## config.mk

```make
export PLATFORM = asap7
export DESIGN_NAME = ex_mem_stage_flat
export DESIGN_NICKNAME = d
export VERILOG_FILES = /design/src/rtl/ex_mem_stage_if.sv /design/src/rtl/ex_mem_stage.sv /design/src/flat_wrapper.sv
export SDC_FILE = /design/constraint.sdc
export NUM_CORES = 1
export LEC_CHECK = 0
export CORE_UTILIZATION = 51
export CORNER = BC
export DETAILED_ROUTE_END_ITERATION = 10
export DONT_BUFFER_PORTS = 1
export MAX_ROUTING_LAYER = M5
export PLACE_DENSITY = 0.74
export SETUP_SLACK_MARGIN = 5.0
export SYNTH_ARGS = -nofsm -noshare
export SYNTH_HDL_FRONTEND = slang
export SYNTH_SLANG_ARGS = --single-unit
```

## constraint.sdc

```tcl
# times in ps, capacitances in fF
create_clock -name clk -period 210 [get_ports clk]
set_input_delay 10.5 -clock clk [delete_from_list [all_inputs] [get_ports clk]]
set_output_delay 10.5 -clock clk [all_outputs]
set_load 3 [all_outputs]
```

## src/rtl/ex_mem_stage_if.sv

```systemverilog
// rtl/ex_mem_stage_if.sv - execute-to-memory handshake bundle with upstream/downstream views
interface ex_mem_stage_if #(
   parameter int DATA_W = 32
);
   logic              flush;
   logic              in_valid;
   logic              in_ready;
   logic [DATA_W-1:0] in_pc;
   logic [4:0]        in_opcode;
   logic [4:0]        in_aluop;
   logic [DATA_W-1:0] in_result;
   logic              in_overflow;
   logic [DATA_W-1:0] in_store_data;
   logic [4:0]        in_rd;
   logic              in_we_reg;
   logic              in_mem_we;
   logic              in_mem_re;
   logic              out_valid;
   logic              out_ready;
   logic [DATA_W-1:0] out_pc;
   logic [DATA_W-1:0] out_result;
   logic [DATA_W-1:0] out_store_data;
   logic [4:0]        out_rd;
   logic              out_we_reg;
   logic              out_mem_we;
   logic              out_mem_re;
   logic              out_exception;
   logic [7:0]        exc_count;

   modport slave (
      input  flush, in_valid, in_pc, in_opcode, in_aluop, in_result, in_overflow,
             in_store_data, in_rd, in_we_reg, in_mem_we, in_mem_re, out_ready,
      output in_ready, out_valid, out_pc, out_result, out_store_data, out_rd,
             out_we_reg, out_mem_we, out_mem_re, out_exception, exc_count
   );

   modport master (
      output flush, in_valid, in_pc, in_opcode, in_aluop, in_result, in_overflow,
             in_store_data, in_rd, in_we_reg, in_mem_we, in_mem_re, out_ready,
      input  in_ready, out_valid, out_pc, out_result, out_store_data, out_rd,
             out_we_reg, out_mem_we, out_mem_re, out_exception, exc_count
   );
endinterface

```

## src/rtl/ex_mem_stage.sv

```systemverilog
// rtl/ex_mem_stage.sv - two-entry EX/MEM pipeline buffer with overflow exception rewrite
module ex_mem_stage #(
   parameter int DATA_W = 32
) (
   input  logic          clk,
   input  logic          rst_n,
   ex_mem_stage_if.slave bus
);
   typedef struct packed {
      logic [DATA_W-1:0] pc;
      logic [DATA_W-1:0] result;
      logic [DATA_W-1:0] store_data;
      logic [4:0]        rd;
      logic              we_reg;
      logic              mem_we;
      logic              mem_re;
      logic              exception;
   } entry_t;

   typedef enum logic [1:0] {EMPTY, ONE, FULL} state_t;

   state_t     state;
   entry_t     head;
   entry_t     tail;
   entry_t     in_ent;
   logic       in_ready_r;
   logic       out_valid_r;
   logic [7:0] exc_cnt;
   logic       rewrite;
   logic       push;
   logic       pop;

   // Overflowing add/addi/sub that would write a register is turned into a trap
   // write of a cause code into r30.
   always_comb begin
      rewrite = bus.in_overflow && bus.in_we_reg &&
                (((bus.in_opcode == 5'b00000) &&
                  ((bus.in_aluop == 5'b00000) || (bus.in_aluop == 5'b00001))) ||
                 (bus.in_opcode == 5'b00101));
      in_ent.pc         = bus.in_pc;
      in_ent.result     = bus.in_result;
      in_ent.store_data = bus.in_store_data;
      in_ent.rd         = bus.in_rd;
      in_ent.we_reg     = bus.in_we_reg;
      in_ent.mem_we     = bus.in_mem_we;
      in_ent.mem_re     = bus.in_mem_re;
      in_ent.exception  = 1'b0;
      if (rewrite) begin
         in_ent.rd        = 5'd30;
         in_ent.we_reg    = 1'b1;
         in_ent.mem_we    = 1'b0;
         in_ent.mem_re    = 1'b0;
         in_ent.exception = 1'b1;
         if (bus.in_opcode == 5'b00101)
            in_ent.result = DATA_W'(2);
         else if (bus.in_aluop == 5'b00000)
            in_ent.result = DATA_W'(1);
         else
            in_ent.result = DATA_W'(3);
      end
   end

   assign push = bus.in_valid && in_ready_r && !bus.flush;
   assign pop  = out_valid_r && bus.out_ready && !bus.flush;

   always_ff @(posedge clk or negedge rst_n) begin
      if (!rst_n) begin
         state       <= EMPTY;
         head        <= '0;
         tail        <= '0;
         in_ready_r  <= 1'b1;
         out_valid_r <= 1'b0;
         exc_cnt     <= 8'd0;
      end else begin
         if (push && rewrite && (exc_cnt != 8'hFF))
            exc_cnt <= exc_cnt + 8'd1;
         if (bus.flush) begin
            state       <= EMPTY;
            in_ready_r  <= 1'b1;
            out_valid_r <= 1'b0;
         end else begin
            case (state)
               EMPTY: begin
                  if (push) begin
                     head        <= in_ent;
                     state       <= ONE;
                     out_valid_r <= 1'b1;
                  end
               end
               ONE: begin
                  if (push && pop) begin
                     head <= in_ent;
                  end else if (push) begin
                     tail       <= in_ent;
                     state      <= FULL;
                     in_ready_r <= 1'b0;
                  end else if (pop) begin
                     state       <= EMPTY;
                     out_valid_r <= 1'b0;
                  end
               end
               FULL: begin
                  // in_ready is low here, so only a pop can happen
                  if (pop) begin
                     head       <= tail;
                     state      <= ONE;
                     in_ready_r <= 1'b1;
                  end
               end
               default: begin
                  state       <= EMPTY;
                  in_ready_r  <= 1'b1;
                  out_valid_r <= 1'b0;
               end
            endcase
         end
      end
   end

   assign bus.in_ready       = in_ready_r;
   assign bus.out_valid      = out_valid_r;
   assign bus.out_pc         = out_valid_r ? head.pc         : '0;
   assign bus.out_result     = out_valid_r ? head.result     : '0;
   assign bus.out_store_data = out_valid_r ? head.store_data : '0;
   assign bus.out_rd         = out_valid_r ? head.rd         : 5'd0;
   assign bus.out_we_reg     = out_valid_r && head.we_reg;
   assign bus.out_mem_we     = out_valid_r && head.mem_we;
   assign bus.out_mem_re     = out_valid_r && head.mem_re;
   assign bus.out_exception  = out_valid_r && head.exception;
   assign bus.exc_count      = exc_cnt;
endmodule

```

## src/flat_wrapper.sv

```systemverilog
// flat-port wrapper written by rule: the top's interface ports become plain ports
module ex_mem_stage_flat 
#(
   parameter int DATA_W = 32
)
  (clk, rst_n, bus_flush, bus_in_valid, bus_in_pc, bus_in_opcode, bus_in_aluop, bus_in_result, bus_in_overflow, bus_in_store_data, bus_in_rd, bus_in_we_reg, bus_in_mem_we, bus_in_mem_re, bus_out_ready, bus_in_ready, bus_out_valid, bus_out_pc, bus_out_result, bus_out_store_data, bus_out_rd, bus_out_we_reg, bus_out_mem_we, bus_out_mem_re, bus_out_exception, bus_exc_count);
  ex_mem_stage_if #(.DATA_W(DATA_W)) bus_i ();
  input  logic clk;
  input  logic rst_n;
  input wire logic [$bits(bus_i.flush)-1:0] bus_flush;
  input wire logic [$bits(bus_i.in_valid)-1:0] bus_in_valid;
  input wire logic [$bits(bus_i.in_pc)-1:0] bus_in_pc;
  input wire logic [$bits(bus_i.in_opcode)-1:0] bus_in_opcode;
  input wire logic [$bits(bus_i.in_aluop)-1:0] bus_in_aluop;
  input wire logic [$bits(bus_i.in_result)-1:0] bus_in_result;
  input wire logic [$bits(bus_i.in_overflow)-1:0] bus_in_overflow;
  input wire logic [$bits(bus_i.in_store_data)-1:0] bus_in_store_data;
  input wire logic [$bits(bus_i.in_rd)-1:0] bus_in_rd;
  input wire logic [$bits(bus_i.in_we_reg)-1:0] bus_in_we_reg;
  input wire logic [$bits(bus_i.in_mem_we)-1:0] bus_in_mem_we;
  input wire logic [$bits(bus_i.in_mem_re)-1:0] bus_in_mem_re;
  input wire logic [$bits(bus_i.out_ready)-1:0] bus_out_ready;
  output wire logic [$bits(bus_i.in_ready)-1:0] bus_in_ready;
  output wire logic [$bits(bus_i.out_valid)-1:0] bus_out_valid;
  output wire logic [$bits(bus_i.out_pc)-1:0] bus_out_pc;
  output wire logic [$bits(bus_i.out_result)-1:0] bus_out_result;
  output wire logic [$bits(bus_i.out_store_data)-1:0] bus_out_store_data;
  output wire logic [$bits(bus_i.out_rd)-1:0] bus_out_rd;
  output wire logic [$bits(bus_i.out_we_reg)-1:0] bus_out_we_reg;
  output wire logic [$bits(bus_i.out_mem_we)-1:0] bus_out_mem_we;
  output wire logic [$bits(bus_i.out_mem_re)-1:0] bus_out_mem_re;
  output wire logic [$bits(bus_i.out_exception)-1:0] bus_out_exception;
  output wire logic [$bits(bus_i.exc_count)-1:0] bus_exc_count;
  assign bus_i.flush = bus_flush;
  assign bus_i.in_valid = bus_in_valid;
  assign bus_i.in_pc = bus_in_pc;
  assign bus_i.in_opcode = bus_in_opcode;
  assign bus_i.in_aluop = bus_in_aluop;
  assign bus_i.in_result = bus_in_result;
  assign bus_i.in_overflow = bus_in_overflow;
  assign bus_i.in_store_data = bus_in_store_data;
  assign bus_i.in_rd = bus_in_rd;
  assign bus_i.in_we_reg = bus_in_we_reg;
  assign bus_i.in_mem_we = bus_in_mem_we;
  assign bus_i.in_mem_re = bus_in_mem_re;
  assign bus_i.out_ready = bus_out_ready;
  assign bus_in_ready = bus_i.in_ready;
  assign bus_out_valid = bus_i.out_valid;
  assign bus_out_pc = bus_i.out_pc;
  assign bus_out_result = bus_i.out_result;
  assign bus_out_store_data = bus_i.out_store_data;
  assign bus_out_rd = bus_i.out_rd;
  assign bus_out_we_reg = bus_i.out_we_reg;
  assign bus_out_mem_we = bus_i.out_mem_we;
  assign bus_out_mem_re = bus_i.out_mem_re;
  assign bus_out_exception = bus_i.out_exception;
  assign bus_exc_count = bus_i.exc_count;
  ex_mem_stage #(.DATA_W(DATA_W)) u_core (.clk(clk), .rst_n(rst_n), .bus(bus_i));
endmodule
```

Word-level counts from Yosys, hierarchy flattened --
Index checks and enable logic that the tools add are counted.
Cells by class: bitwise operators 2, add/subtract/negate cells 1, muxes and demuxes 30, reductions and logical operators 26, equality and inequality tests 17
Operators by type and width (count):
- $mux W105 | 3
- $pmux W105 S3 | 1
- $mux W32 | 5
- $logic_and A1 B1 Y1 | 14
- $mux W2 | 7
- $ne A3 B2 Y1 const B | 4
- $reduce_and A4 Y1 | 3
- $logic_not A5 Y1 | 2
- $reduce_and A5 Y1 | 2
- $mux W1 | 9
- $mux W9 | 1
- $add A8 B1 Y8 const B | 1
- $ne A8 B8 Y1 const B | 1
- $ne A2 B1 Y1 const B | 3
- $ne A3 B3 Y1 const B | 2
- $pmux W1 S3 | 2
- $pmux W2 S3 | 1
- $eq A5 B1 Y1 const B | 1
- $eq A5 B3 Y1 const B | 1
- $mux W5 | 1
- $ne A2 B2 Y1 const B | 2
- $ne A4 B2 Y1 const B | 1
- $reduce_bool A3 Y1 | 1
- $eq A2 B1 Y1 const B | 1
- other kinds (5) | 7
Storage, ports and cells: register bits 222, input port bits 120, logic and storage cells 96, output and inout bits 115

Longest topological paths before layout --
Gate-level depths: netlist of the first run.
depth in word-level cells 8, mapped depth 9, depth with buffers taken out 5

Least setup slack after synthesis of the first run --
Ideal clock, no wire load.
kind register to register, from register u_core.state[1], to register u_core.head[37] (netlist name), library setup time 15.2 ps, arrival time 203.0 ps, data required time 194.8 ps, period minus slack after synthesis 218.2 ps, setup slack -8.2 ps, stages on the path, launching flop included 8, buffers on the path 2, cells stage by stage DFFASRHQNx1 > INVx1 > AND2x4 > AO32x1 > BUFx3 > BUFx3 > OA211x2 > AOI21x1
On the way: word-level cells in the longest chain between the ends 3, elaborated cells on any way between the ends 9, classes of those cells eq/ne (5); mux (1); reduce/logical (3)
Ends and longest elaborated chain:
- start, declared | RTL line ex_mem_stage.sv:22 | state_t state;
- start signal, assigned | RTL line ex_mem_stage.sv:68 | state <= EMPTY;
- start signal, assigned | RTL line ex_mem_stage.sv:78 | state <= EMPTY;
- start signal, assigned | RTL line ex_mem_stage.sv:86 | state <= ONE;
- $eq A2 B2 Y1 (tied with other cells) | RTL line ex_mem_stage.sv:82 | case (state)
- $ne A2 B1 Y1 (no line) / $reduce_bool A3 Y1 (equally long branches)
- $reduce_and A5 Y1 (no line)
- end signal, assigned | RTL line ex_mem_stage.sv:85 | head <= in_ent;
- end signal, assigned | RTL line ex_mem_stage.sv:92 | head <= in_ent;
- end signal, assigned | RTL line ex_mem_stage.sv:105 | head <= tail;
- end, declared | RTL line ex_mem_stage.sv:23 | entry_t head;
Parallel ways exist; a longest one is shown, timed or not. A chain may end at the register's enable or synchronous reset.

Worst setup path in the final report of the first run --
from register u_core.out_valid_r, in the netlist u_core.bus.out_valid, to register u_core.tail[58] (netlist name)
On the way: word-level cells in the longest chain between the ends 5
Ends and longest elaborated chain:
- start, declared | RTL line ex_mem_stage.sv:27 | logic out_valid_r;
- start signal, assigned | RTL line ex_mem_stage.sv:72 | out_valid_r <= 1'b0;
- start signal, assigned | RTL line ex_mem_stage.sv:80 | out_valid_r <= 1'b0;
- start signal, assigned | RTL line ex_mem_stage.sv:87 | out_valid_r <= 1'b1;
- $logic_and A1 B1 Y1 (2 in series) | RTL line ex_mem_stage.sv:64 | assign pop = out_valid_r && bus.out_ready && !bus.flush;
- $logic_and A1 B1 Y1 | RTL line ex_mem_stage.sv:91 | if (push && pop) begin
- $not A1 Y1 (no line)
- $reduce_and A4 Y1 (no line)
- end signal, assigned | RTL line ex_mem_stage.sv:94 | tail <= in_ent;
- end, declared | RTL line ex_mem_stage.sv:24 | entry_t tail;
No other way between the ends.

==> out/metrics.cfg, run 1 <==
[setup_path]
endpoint_kind = register
r2r_start = u_core.bus.out_valid
path_class = register to register
cp.arrival_ps = 273
worstPathMaxFanout = 14
crit_required_ps = 268
start_kind = register
startpoint = u_core.bus.out_valid

[die]
initial_core_util_pct = 51.3
die_x_um = 19.9
die_h_um = 19.9
boundaryPins = 235
die-area_sq_um = 396
rows = 66
core_sq_um = 319

[timing]
drv_slew = 104
setup_slack_ps = -5.24
holdWs_ps = -24.3
fin_crit_ps = 215
tns_ps = -196
max-slew-margin-rel_pct = -70.6
clock_skew_ps = 5.26
finalSetupViolCount = 105
hold_viol = 37
rsz0062_at_grt = yes
fmax_mhz = 4650
worst_pin_slew_ps = 546
post-route-period-util_pct = 102

[cts]
clockRootBuffer = BUFx4
cts_tree = built
clock_latency_ps = 74
clk_pin_slew_ps = 14
cts_sinks = 222
cts_buffers = 26
cts_buffer_depth = 3
htreeDepth = 1

[synthesis]
syn_area_sq_um = 163
seq_area_frac_synth_pct = 51.5
yosysWarningCount = 1
syn-instance-count = 1053
synth.distinct_cells = 35
ys_seq_elements = 222
syn_avg_cell_area_sq_um = 0.155

[route]
final_antenna_net_count = 0
vias = 15300
drc = 0
wire_per_inst_um = 2.51
routed_via_density = 7.12
routed_wl_um = 5410
drtIter0Drc = 439
dr.pass1.iters = 4

[grt]
grt_pass1_wl_um = 6200
grtUsageTotal_pct = 15.9
grt_max_degree = 127
grt.overflow.total = 0
grt_pass1_vias = 11700

[cells_and_area]
final_nets = 2120
syn2layout_area_growth_pct = 54.2
n_antenna_cell = 0
mostFrequentLayoutCells = BUFx2 (663), DFFASRHQNx1 (222), TIEHIx1 (222), NAND2x1 (121), OA21x2 (107)
final-seq-area_sq_um = 84.2
fill_cells = 987
multi_input_area_sq_um = 75.6
mostFrequentLayoutCell = BUFx2
drive_gt1_share_pct = 57.7

[hold_path]
min_from = bus_in_result[19]
hold_path_class = input port to register

[power]
power_w = 0.00747
intPower_w = 0.00487
power.leakage_nw = 145
irDropWorstVdd_v = 0.00796
p_sw_w = 0.00260
cellPowerDensity_nw_per_um2 = 29700
p_clk_share_pct = 19.1
seqPwrFrac_pct = 45.8
pwr-share-comb_pct = 35.1
switching_share_pct = 34.8

[job]
drv_cap = 0

[place]
dp_hpwl_um = 2300
port_buffers = 0
gp_congestion = 0.599

[run_status]
status = finished, violations left
violations = negative hold slack, max-slew violations, negative setup slack

-- metal layers --
metal	global-route usage [%]	wire length, um	vias up
M1	-	-	5230
M2	26.7	1470	8214
M3	25.9	2900	1595
M4	4.24	753	265
M5	2.66	278	0
M6	-	0	0
M7	-	0	-
-- metrics by stage --
step	cells	hold WS [ps]	setup WS (ps)	instance area (sq um)	utilization (%)
6_report	2150	-24.3	-5.24	252	79.1
5_1_grt	2150	-27.7	-9.28	252	79.1
4_1_cts	1747	-49.5	0.803	217	68.1
2_1_floorplan	1274	-15.3	2.16	173	-
3_3_place_gp	1377	1.50	5.73	176	55.3
3_5_place_dp	1377	1.65	3.41	176	55.3
-- sequential cells by signal (all words and copies together) (netlist names) --
register              count
u_core.bus.exc_count      8
u_core.bus.in_ready       1
u_core.bus.out_valid      1
u_core.head             105
u_core.state              2
u_core.tail             105
-- Yosys cell counts --
library cell    n  share of area (%)
TIEHIx1         1              0.027
NAND2x1       138                7.4
DFFASRHQNx1   222                 51
AOI21x1        67                4.8
NOR2x2          1              0.089
AND4x1          1              0.062
AO22x2         20                1.8
AND3x1         12               0.64
OR5x1           1              0.071
AOI22x1        38                3.4
OR2x2           2               0.11
BUFx12f         1               0.16
OR4x1           7               0.44
AO32x1          2               0.14
AO22x1         13                1.0
NAND2x2         1              0.089
BUFx3          18               0.96
AO21x1         10               0.54
AND2x4          1              0.089
BUFx4f          1              0.071
AND2x2          5               0.27
OAI21x1         3               0.21
OR3x1          41                2.2
XNOR2x2         5               0.49
INVx3           1              0.045
AOI211x1        1               0.11
OAI22x1         4               0.36
AO211x2         1               0.14
BUFx6f          5               0.45
OA211x2        68                4.9
NOR2x1        108                5.8
OA21x2        107                6.7
INVx1          88                2.4
BUFx2          58                2.6
NOR3x1          1              0.098
-- critical path, stage by stage (launching register included) --
cell	delay (ps)
DFFASRHQNx1	43
BUFx3	18
INVx3	6
AND3x4	18
OR4x2	39
BUFx3	20
NOR2x2	14
BUFx12f	18
AO22x1	19
-- cell families after synthesis --
| group | count (synthesis) | synth area share [%] |
|---|---|---|
| AO/OA/AOI/OAI | 334 | 24.0 |
| flip-flops | 222 | 51.5 |
| buffers and inverters | 172 | 6.63 |
| AND/OR/NAND/NOR | 319 | 17.3 |
| other | 1 | 0.0268 |
| XOR/XNOR | 5 | 0.491 |
-- cell type report --
class	count	share of cell area, %
Sequential cell	222	33.4
Multi-Input combinational cell	658	30.0
Timing Repair Buffer	781	26.8
Clock buffer	46	2.79
Tie cell	222	3.85
Tap cell	132	1.53
Inverter	89	1.56
-- path summary, 6_finish.rpt --
kind | endpoint | slack [ps] | depth (start not counted)
setup / recovery | u_core.tail[58] | -5 | 8
hold / removal | u_core.tail[60] | -24 | 4
setup reg to reg | u_core.tail[58] | -5 | 8
hold reg to reg | u_core.tail[8] | 39 | 1
max in group asynchronous | u_core.head[13] | 59 | 5
min in group asynchronous | u_core.head[41] | -0.9 | 5
-- repair_timing --
item | 4_1_cts | 5_1_grt
hold buffers | 293 | 361
setup buffers | 15 | 23
endpoints found under the setup margin | 192 | 304
hold endpoints to repair | 442 | 207
gates cloned | 16 | 19
pin swaps | 11 | 14
-- power groups by stage --
| stage | registers (W) | clock network, W | logic, W |
|---|---|---|---|
| 3_5_place_dp | 0.00324 | 0 | 0.00178 |
| 5_1_grt | 0.00344 | 0.00147 | 0.00270 |
| 6_report | 0.00342 | 0.00143 | 0.00262 |
| 2_1_floorplan | 0.00316 | 0 | 0.00164 |
| 3_3_place_gp | 0.00323 | 0 | 0.00176 |
| 4_1_cts | 0.00333 | 0.00141 | 0.00223 |
No activity file was read; power rests on OpenSTA's default activity.
==> run 2: changes to the inputs <==
CTS_BUF_LIST = BUFx8_ASAP7_75t_R BUFx16f_ASAP7_75t_R   (was default)
PLACE_DENSITY = 0.75   (was 0.74)
==> run 2 against run 1 <==
Compared with the run above:
- the run ends with negative setup slack unresolved
- global-route usage is 0.67 points lower
- worst hold slack improved by 26 ps
- clock-buffer cell count fell by 10
- first-iteration DRC count is 17% lower
- sequential power fell by 2%
- non-clock buffer count fell by 137
- via count fell by 7.7%
- critical path depth unchanged
- routed wire length fell by 15%
- cell count fell by 6.3%
- sequential cell count unchanged
- power down 5.1%
- largest power group unchanged
- highest routed layer unchanged
==> out/metrics.cfg, run 2 (synthesized netlist as in run 1, its figures left out) <==
[run_status]
status = finished, violations left  ; unchanged
violations = negative setup slack  ; was negative hold slack, max-slew violations, negative setup slack

[cells_and_area]
stdcell_count = 2014  ; was 2150
syn2layout_area_growth_pct = 44.1  ; was 54.2%
mostFrequentLayoutCells = BUFx2 (567), DFFASRHQNx1 (222), TIEHIx1 (222), NAND2x1 (129), OA21x2 (107)  ; was BUFx2 (663), DFFASRHQNx1 (222), TIEHIx1 (222), NAND2x1 (121), OA21x2 (107)
final_nets = 1983  ; was 2120
fin_util_pct = 73.9  ; was 79.1%
stdcell_area_sq_um = 235  ; was 252 sq um
mostFrequentLayoutCell = BUFx2  ; unchanged
n_antenna_cell = 0  ; unchanged
drive_gt1_share_pct = 52.6  ; was 57.7%

[die]
die_x_um = 19.9  ; unchanged
rows = 66  ; unchanged
die_h_um = 19.9  ; unchanged
die-area_sq_um = 396  ; unchanged
core_sq_um = 319  ; unchanged
boundaryPins = 235  ; unchanged
initial_core_util_pct = 51.3  ; unchanged

[setup_path]
reg2reg_depth = 8  ; unchanged
endpoint_kind = register  ; unchanged
crit_required_ps = 257  ; was 268 ps
path_class = register to register  ; unchanged
reg2reg_slack_ps = -14  ; was -5 ps
cp.arrival_ps = 270  ; was 273 ps
start_kind = register  ; unchanged
worstPathMaxFanout = 32  ; was 14

[place]
dp_cells = 1382  ; was 1377
dp_hpwl_um = 2420  ; was 2300 um
port_buffers = 0  ; unchanged
gp_congestion = 0.603  ; was 0.599
placed_area_sq_um = 177  ; was 176 sq um

[route]
dr_wl_m4_um = 622  ; was 753 um
wl_m3_um = 2500  ; was 2900 um
wl_m2_um = 1320  ; was 1470 um
vias = 14100  ; was 15300
drtIter0Drc = 365  ; was 439
routed_via_density = 7.02  ; was 7.12
routed_wl_um = 4620  ; was 5410 um
wire_per_inst_um = 2.29  ; was 2.51 um
drc = 0  ; unchanged
final_antenna_net_count = 0  ; unchanged
dr.pass1.iters = 4  ; unchanged

[power]
irDropWorstVdd_v = 0.00771  ; was 0.00796 V
cellPowerDensity_nw_per_um2 = 30100  ; was 29700 nW/um^2
power.leakage_nw = 127  ; was 145 nW

[cts]
cts_buffer_depth = 3  ; unchanged
clk_pin_slew_ps = 13  ; was 14 ps
clockRootBuffer = BUFx8  ; was BUFx4
cts_sinks = 222  ; unchanged
clock_latency_ps = 65  ; was 74 ps
cts_buffers = 26  ; unchanged
cts_tree = built  ; unchanged
htreeDepth = 1  ; unchanged

[timing]
setup_slack_ps = -13.8  ; was -5.24 ps
finalSetupViolCount = 182  ; was 105
fin_crit_ps = 224  ; was 215 ps
post-route-period-util_pct = 107  ; was 102%
max-slew-margin-rel_pct = 39.0  ; was -70.6%
drv_slew = 0  ; was 104
worst_pin_slew_ps = 195  ; was 546 ps
tns_ps = -1144  ; was -196 ps
fmax_mhz = 4470  ; was 4650 MHz
rsz0062_at_grt = yes  ; unchanged
clock_skew_ps = 6.15  ; was 5.26 ps
hold_viol = 0  ; was 37

[grt]
grt.overflow.total = 0  ; unchanged
grt_max_degree = 210  ; was 127
grt_pass1_wl_um = 6010  ; was 6200 um
grt_pass1_vias = 11600  ; was 11700
grtUsageTotal_pct = 15.2  ; was 15.9%

[hold_path]
hold_path_class = input port to register  ; unchanged
worstHoldPathCells = 5  ; was 4

[job]
drv_cap = 0  ; unchanged

## run 2: cell types whose count changed in the layout (fill, tap and decap cells not counted), sizes merged
cell,before,now
INV,89,100
BUF,827,680
## run 2: layer usage
layer  track usage, %  up-vias  part of all wire, %
M1                  -     4957                    -
M2               25.6     7639                   29
M3               24.6     1334                   54
M4               4.26      202                   13
M5               2.60        0                  3.9
M6                  -        0                    0
M7                  -        -                    0
## run 2: final cells by class
type	instances	area [sq um]
flip-flops and latches	222	84.2
fillers	1177	83.1
multi-input cells	658	73.8
repair buffers	644	53.0
tie cells	222	9.71
clock buffers	36	6.44
inverters	89	3.95
well taps	132	3.85
clock inverters	11	0.496
## run 2: worst paths after layout
check                                startpoint         endpoint
min                            bus_in_opcode[0]   u_core.head[0]
max in group asynchronous                 rst_n  u_core.tail[98]
min reg2reg                      u_core.tail[6]   u_core.tail[6]
max reg2reg                u_core.bus.out_valid  u_core.head[90]
min in group asynchronous                 rst_n  u_core.head[72]
max                        u_core.bus.out_valid  u_core.head[90]
## run 2: report_power, final
part	internal [W]	switching [W]	total, W	leakage, nW
logic	0.00122	0.00113	0.00235	93.9
registers	0.00263	0.000717	0.00335	26.9
clock network	0.000801	0.000584	0.00139	5.85
## run 2: repair_timing
action,4_1_cts,5_1_grt
hold buffers,289,279
endpoints found under the hold margin,435,181
setup endpoints to repair,82,287
setup buffers,5,4
pin swaps,21,21
gates cloned,5,2
## run 2: critical path, cell delays in order, from the launching register on
cell	delay, ps
DFFASRHQNx1	43
BUFx3	17
BUFx6f	12
INVx4	5
AO21x1	18
AO32x2	35
BUFx12f	21
OA211x2	35
AOI21x1	11
## run 2: through the flow
stage | hold WS [ps] | power, W | setup slack [ps]
floorplan | -15.3 | 0.00481 | 2.16
global placement | 4.00 | 0.00499 | 8.58
detailed placement | 3.04 | 0.00503 | 6.60
CTS | -39.4 | 0.00680 | -8.41
global route | -0.190 | 0.00725 | -15.8
finish | 1.42 | 0.00709 | -13.8
==> run 3: changes to the inputs <==
CELL_PAD_IN_SITES_DETAIL_PLACEMENT = 0   (was default)
CELL_PAD_IN_SITES_GLOBAL_PLACEMENT = 1   (was default)
CORE_UTILIZATION = 46   (was 51)
PLACE_DENSITY = 0.82   (was 0.75)
SLEW_MARGIN = 5   (was default)
==> run 3 against run 2 <==
Compared with the run above:
- sequential share of layout area down 1.0 points
- highest routed layer unchanged
- critical endpoint is now u_core.tail[87]
- final area up 3.0%
- power about the same
- clock power down 6%
- the flow still finishes with violations (negative setup slack)
- utilization down 4.7 points
- cell count up 2.5%
- clock skew down 1.3 ps
- fmax up 3.6%
- critical path type unchanged
- largest power group unchanged
- worst setup slack better by 7.8 ps
==> out/metrics.cfg, run 3 (synthesized netlist as in run 1, its figures left out) <==
[run_status]
status = finished, violations left  ; unchanged
violations = negative setup slack  ; unchanged

[cells_and_area]
stdcell_count = 2064  ; was 2014
multi_input_area_sq_um = 73.9  ; was 73.8 sq um
mostFrequentLayoutCell = BUFx2  ; unchanged
final_nets = 2028  ; was 1983
n_antenna_cell = 0  ; unchanged
fill_cells = 1391  ; was 1177
final-seq-area_sq_um = 84.2  ; unchanged
drive_gt1_share_pct = 53.9  ; was 52.6%
syn2layout_area_growth_pct = 48.3  ; was 44.1%
mostFrequentLayoutCells = BUFx2 (570), DFFASRHQNx1 (222), TIEHIx1 (222), NAND2x1 (136), OA21x2 (107)  ; was BUFx2 (567), DFFASRHQNx1 (222), TIEHIx1 (222), NAND2x1 (129), OA21x2 (107)

[route]
vias = 14000  ; was 14100
wl_m2_um = 1410  ; was 1320 um
dr.pass1.iters = 4  ; unchanged
routed_wl_um = 4550  ; was 4620 um
final_antenna_net_count = 0  ; unchanged
wl_m3_um = 2400  ; was 2500 um
wire_per_inst_um = 2.20  ; was 2.29 um
drc = 0  ; unchanged
top_layer = M5  ; unchanged
drtIter0Drc = 324  ; was 365
routed_via_density = 6.79  ; was 7.02
dr_wl_m4_um = 569  ; was 622 um

[setup_path]
crit_required_ps = 258  ; was 257 ps
path_class = register to register  ; unchanged
endpoint_kind = register  ; unchanged
start_kind = register  ; unchanged
cpPeakStageDelay_ps = 45  ; was 43 ps
worstPathMaxFanout = 11  ; was 32
path_cells = BUFx3 > INVx3 > AND3x2 > OR4x2 > BUFx6f > BUFx12f > NAND2x1 > OA21x2  ; was BUFx3 > BUFx6f > INVx4 > AO21x1 > AO32x2 > BUFx12f > OA211x2 > AOI21x1
worst_path_max_delay_cell = DFFASRHQNx1  ; unchanged
cp.arrival_ps = 264  ; was 270 ps

[die]
core_sq_um = 350  ; was 319 sq um
die_x_um = 20.8  ; was 19.9 um
initial_core_util_pct = 46.7  ; was 51.3%
boundaryPins = 235  ; unchanged
die-area_sq_um = 435  ; was 396 sq um
die_h_um = 20.8  ; was 19.9 um
rows = 69  ; was 66

[cts]
htreeDepth = 1  ; unchanged
cts_buffer_depth = 3  ; unchanged
cts_buffers = 26  ; unchanged
clockRootBuffer = BUFx8  ; unchanged
cts_tree = built  ; unchanged
clock_latency_ps = 64  ; was 65 ps
cts_sinks = 222  ; unchanged
clk_pin_slew_ps = 13  ; about the same

[power]
cellPowerDensity_nw_per_um2 = 29300  ; was 30100 nW/um^2
irDropWorstVdd_v = 0.00825  ; was 0.00771 V
power.leakage_nw = 137  ; was 127 nW

[timing]
hold_viol = 0  ; unchanged
setup_slack_ps = -5.93  ; was -13.8 ps
finalSetupViolCount = 94  ; was 182
max-slew-margin-rel_pct = 29.7  ; was 39.0%
rsz0062_at_grt = yes  ; unchanged
post-route-period-util_pct = 103  ; was 107%
fmax_mhz = 4630  ; was 4470 MHz
drv_slew = 0  ; unchanged
fin_crit_ps = 216  ; was 224 ps
worst_pin_slew_ps = 225  ; was 195 ps
clock_skew_ps = 4.83  ; was 6.15 ps
tns_ps = -174  ; was -1144 ps

[hold_path]
hold_path_class = input port to register  ; unchanged

[place]
dp_hpwl_um = 2390  ; was 2420 um
port_buffers = 0  ; unchanged
dp_cells = 1393  ; was 1382
gp_congestion = 0.590  ; was 0.603

[grt]
grt_pass1_vias = 11300  ; was 11600
grt_max_degree = 201  ; was 210
grt.overflow.total = 0  ; unchanged
grtUsageTotal_pct = 13.4  ; was 15.2%
grt_pass1_wl_um = 5900  ; was 6010 um

[job]
drv_cap = 0  ; unchanged

-- run 3: cell types whose count changed in the layout (fill, tap and decap cells not counted), moves of 3 or more --
cell,previous run,this run
BUFx6f,27,40
BUFx3,28,37
NOR2x1,24,16
NOR2x2,85,93
BUFx12f,14,21
NAND2x1,129,136
NAND2x2,10,3
BUFx4f,1,6
BUFx2,567,570
-- run 3: repair_timing --
| item | 4_1_cts | 5_1_grt |
|---|---|---|
| hold buffers | 291 | 280 |
| gates cloned | 3 | 22 |
| setup endpoints to repair | 160 | 260 |
| endpoints found under the hold margin | 435 | 165 |
| setup buffers | 3 | 24 |
| pin swaps | 39 | 18 |
-- run 3: area by class of cell --
class	instances	share of cell area, %
multi-input cells	658	30.5
repair buffers	689	24.9
flip-flops and latches	222	34.7
clock inverters	13	0.253
inverters	89	1.62
well taps	138	1.66
clock buffers	33	2.38
tie cells	222	4.01
-- run 3: critical path: cells and delay by family (launching register included) --
| kind | cells | cell delay [ps] |
|---|---|---|
| AOI/OAI and AO/OA | 1 | 17 |
| DFF | 1 | 45 |
| and+or+nand+nor | 3 | 66 |
| buffers and inverters | 4 | 63 |
-- run 3: metal layers --
metal | vias to the layer above | global-route usage (%)
M3 | 1192 | 21.0
M7 | - | -
M6 | 0 | -
M4 | 196 | 3.18
M1 | 5046 | -
M5 | 0 | 2.54
M2 | 7585 | 23.4
-- run 3: report_power, final --
| group | total, W | internal, W | switching [W] |
|---|---|---|---|
| clock | 0.00130 | 0.000720 | 0.000580 |
| sequential | 0.00334 | 0.00263 | 0.000706 |
| combinational | 0.00245 | 0.00132 | 0.00114 |
-- run 3: final timing paths --
| kind | start | to | slack (ps) | cells after the start |
|---|---|---|---|---|
| max in group asynchronous | rst_n | u_core.tail[95] | 93 | 7 |
| hold / removal | bus_in_pc[28] | u_core.tail[101] | 3 | 5 |
| setup reg to reg | u_core.bus.out_valid | u_core.tail[87] | -6 | 8 |
| min in group asynchronous | rst_n | u_core.tail[2] | 5 | 6 |
| hold reg to reg | u_core.tail[6] | u_core.tail[6] | 39 | 1 |
| setup / recovery | u_core.bus.out_valid | u_core.tail[87] | -6 | 8 |
-- run 3: metrics by stage --
stage / power, W / setup WS, ps / utilization (%) / hold slack [ps] / instance area (sq um)
global placement: 0.00500 / 5.48 / 50.8 / 5.15 / 178
CTS: 0.00666 / -7.50 / 60.2 / -38.3 / 211
global route: 0.00728 / -9.05 / 69.2 / 0.200 / 242
detailed placement: 0.00504 / 3.55 / 50.8 / 5.25 / 178
finish: 0.00709 / -5.93 / 69.2 / 2.56 / 242
floorplan: 0.00481 / 2.16 / - / -15.3 / 173
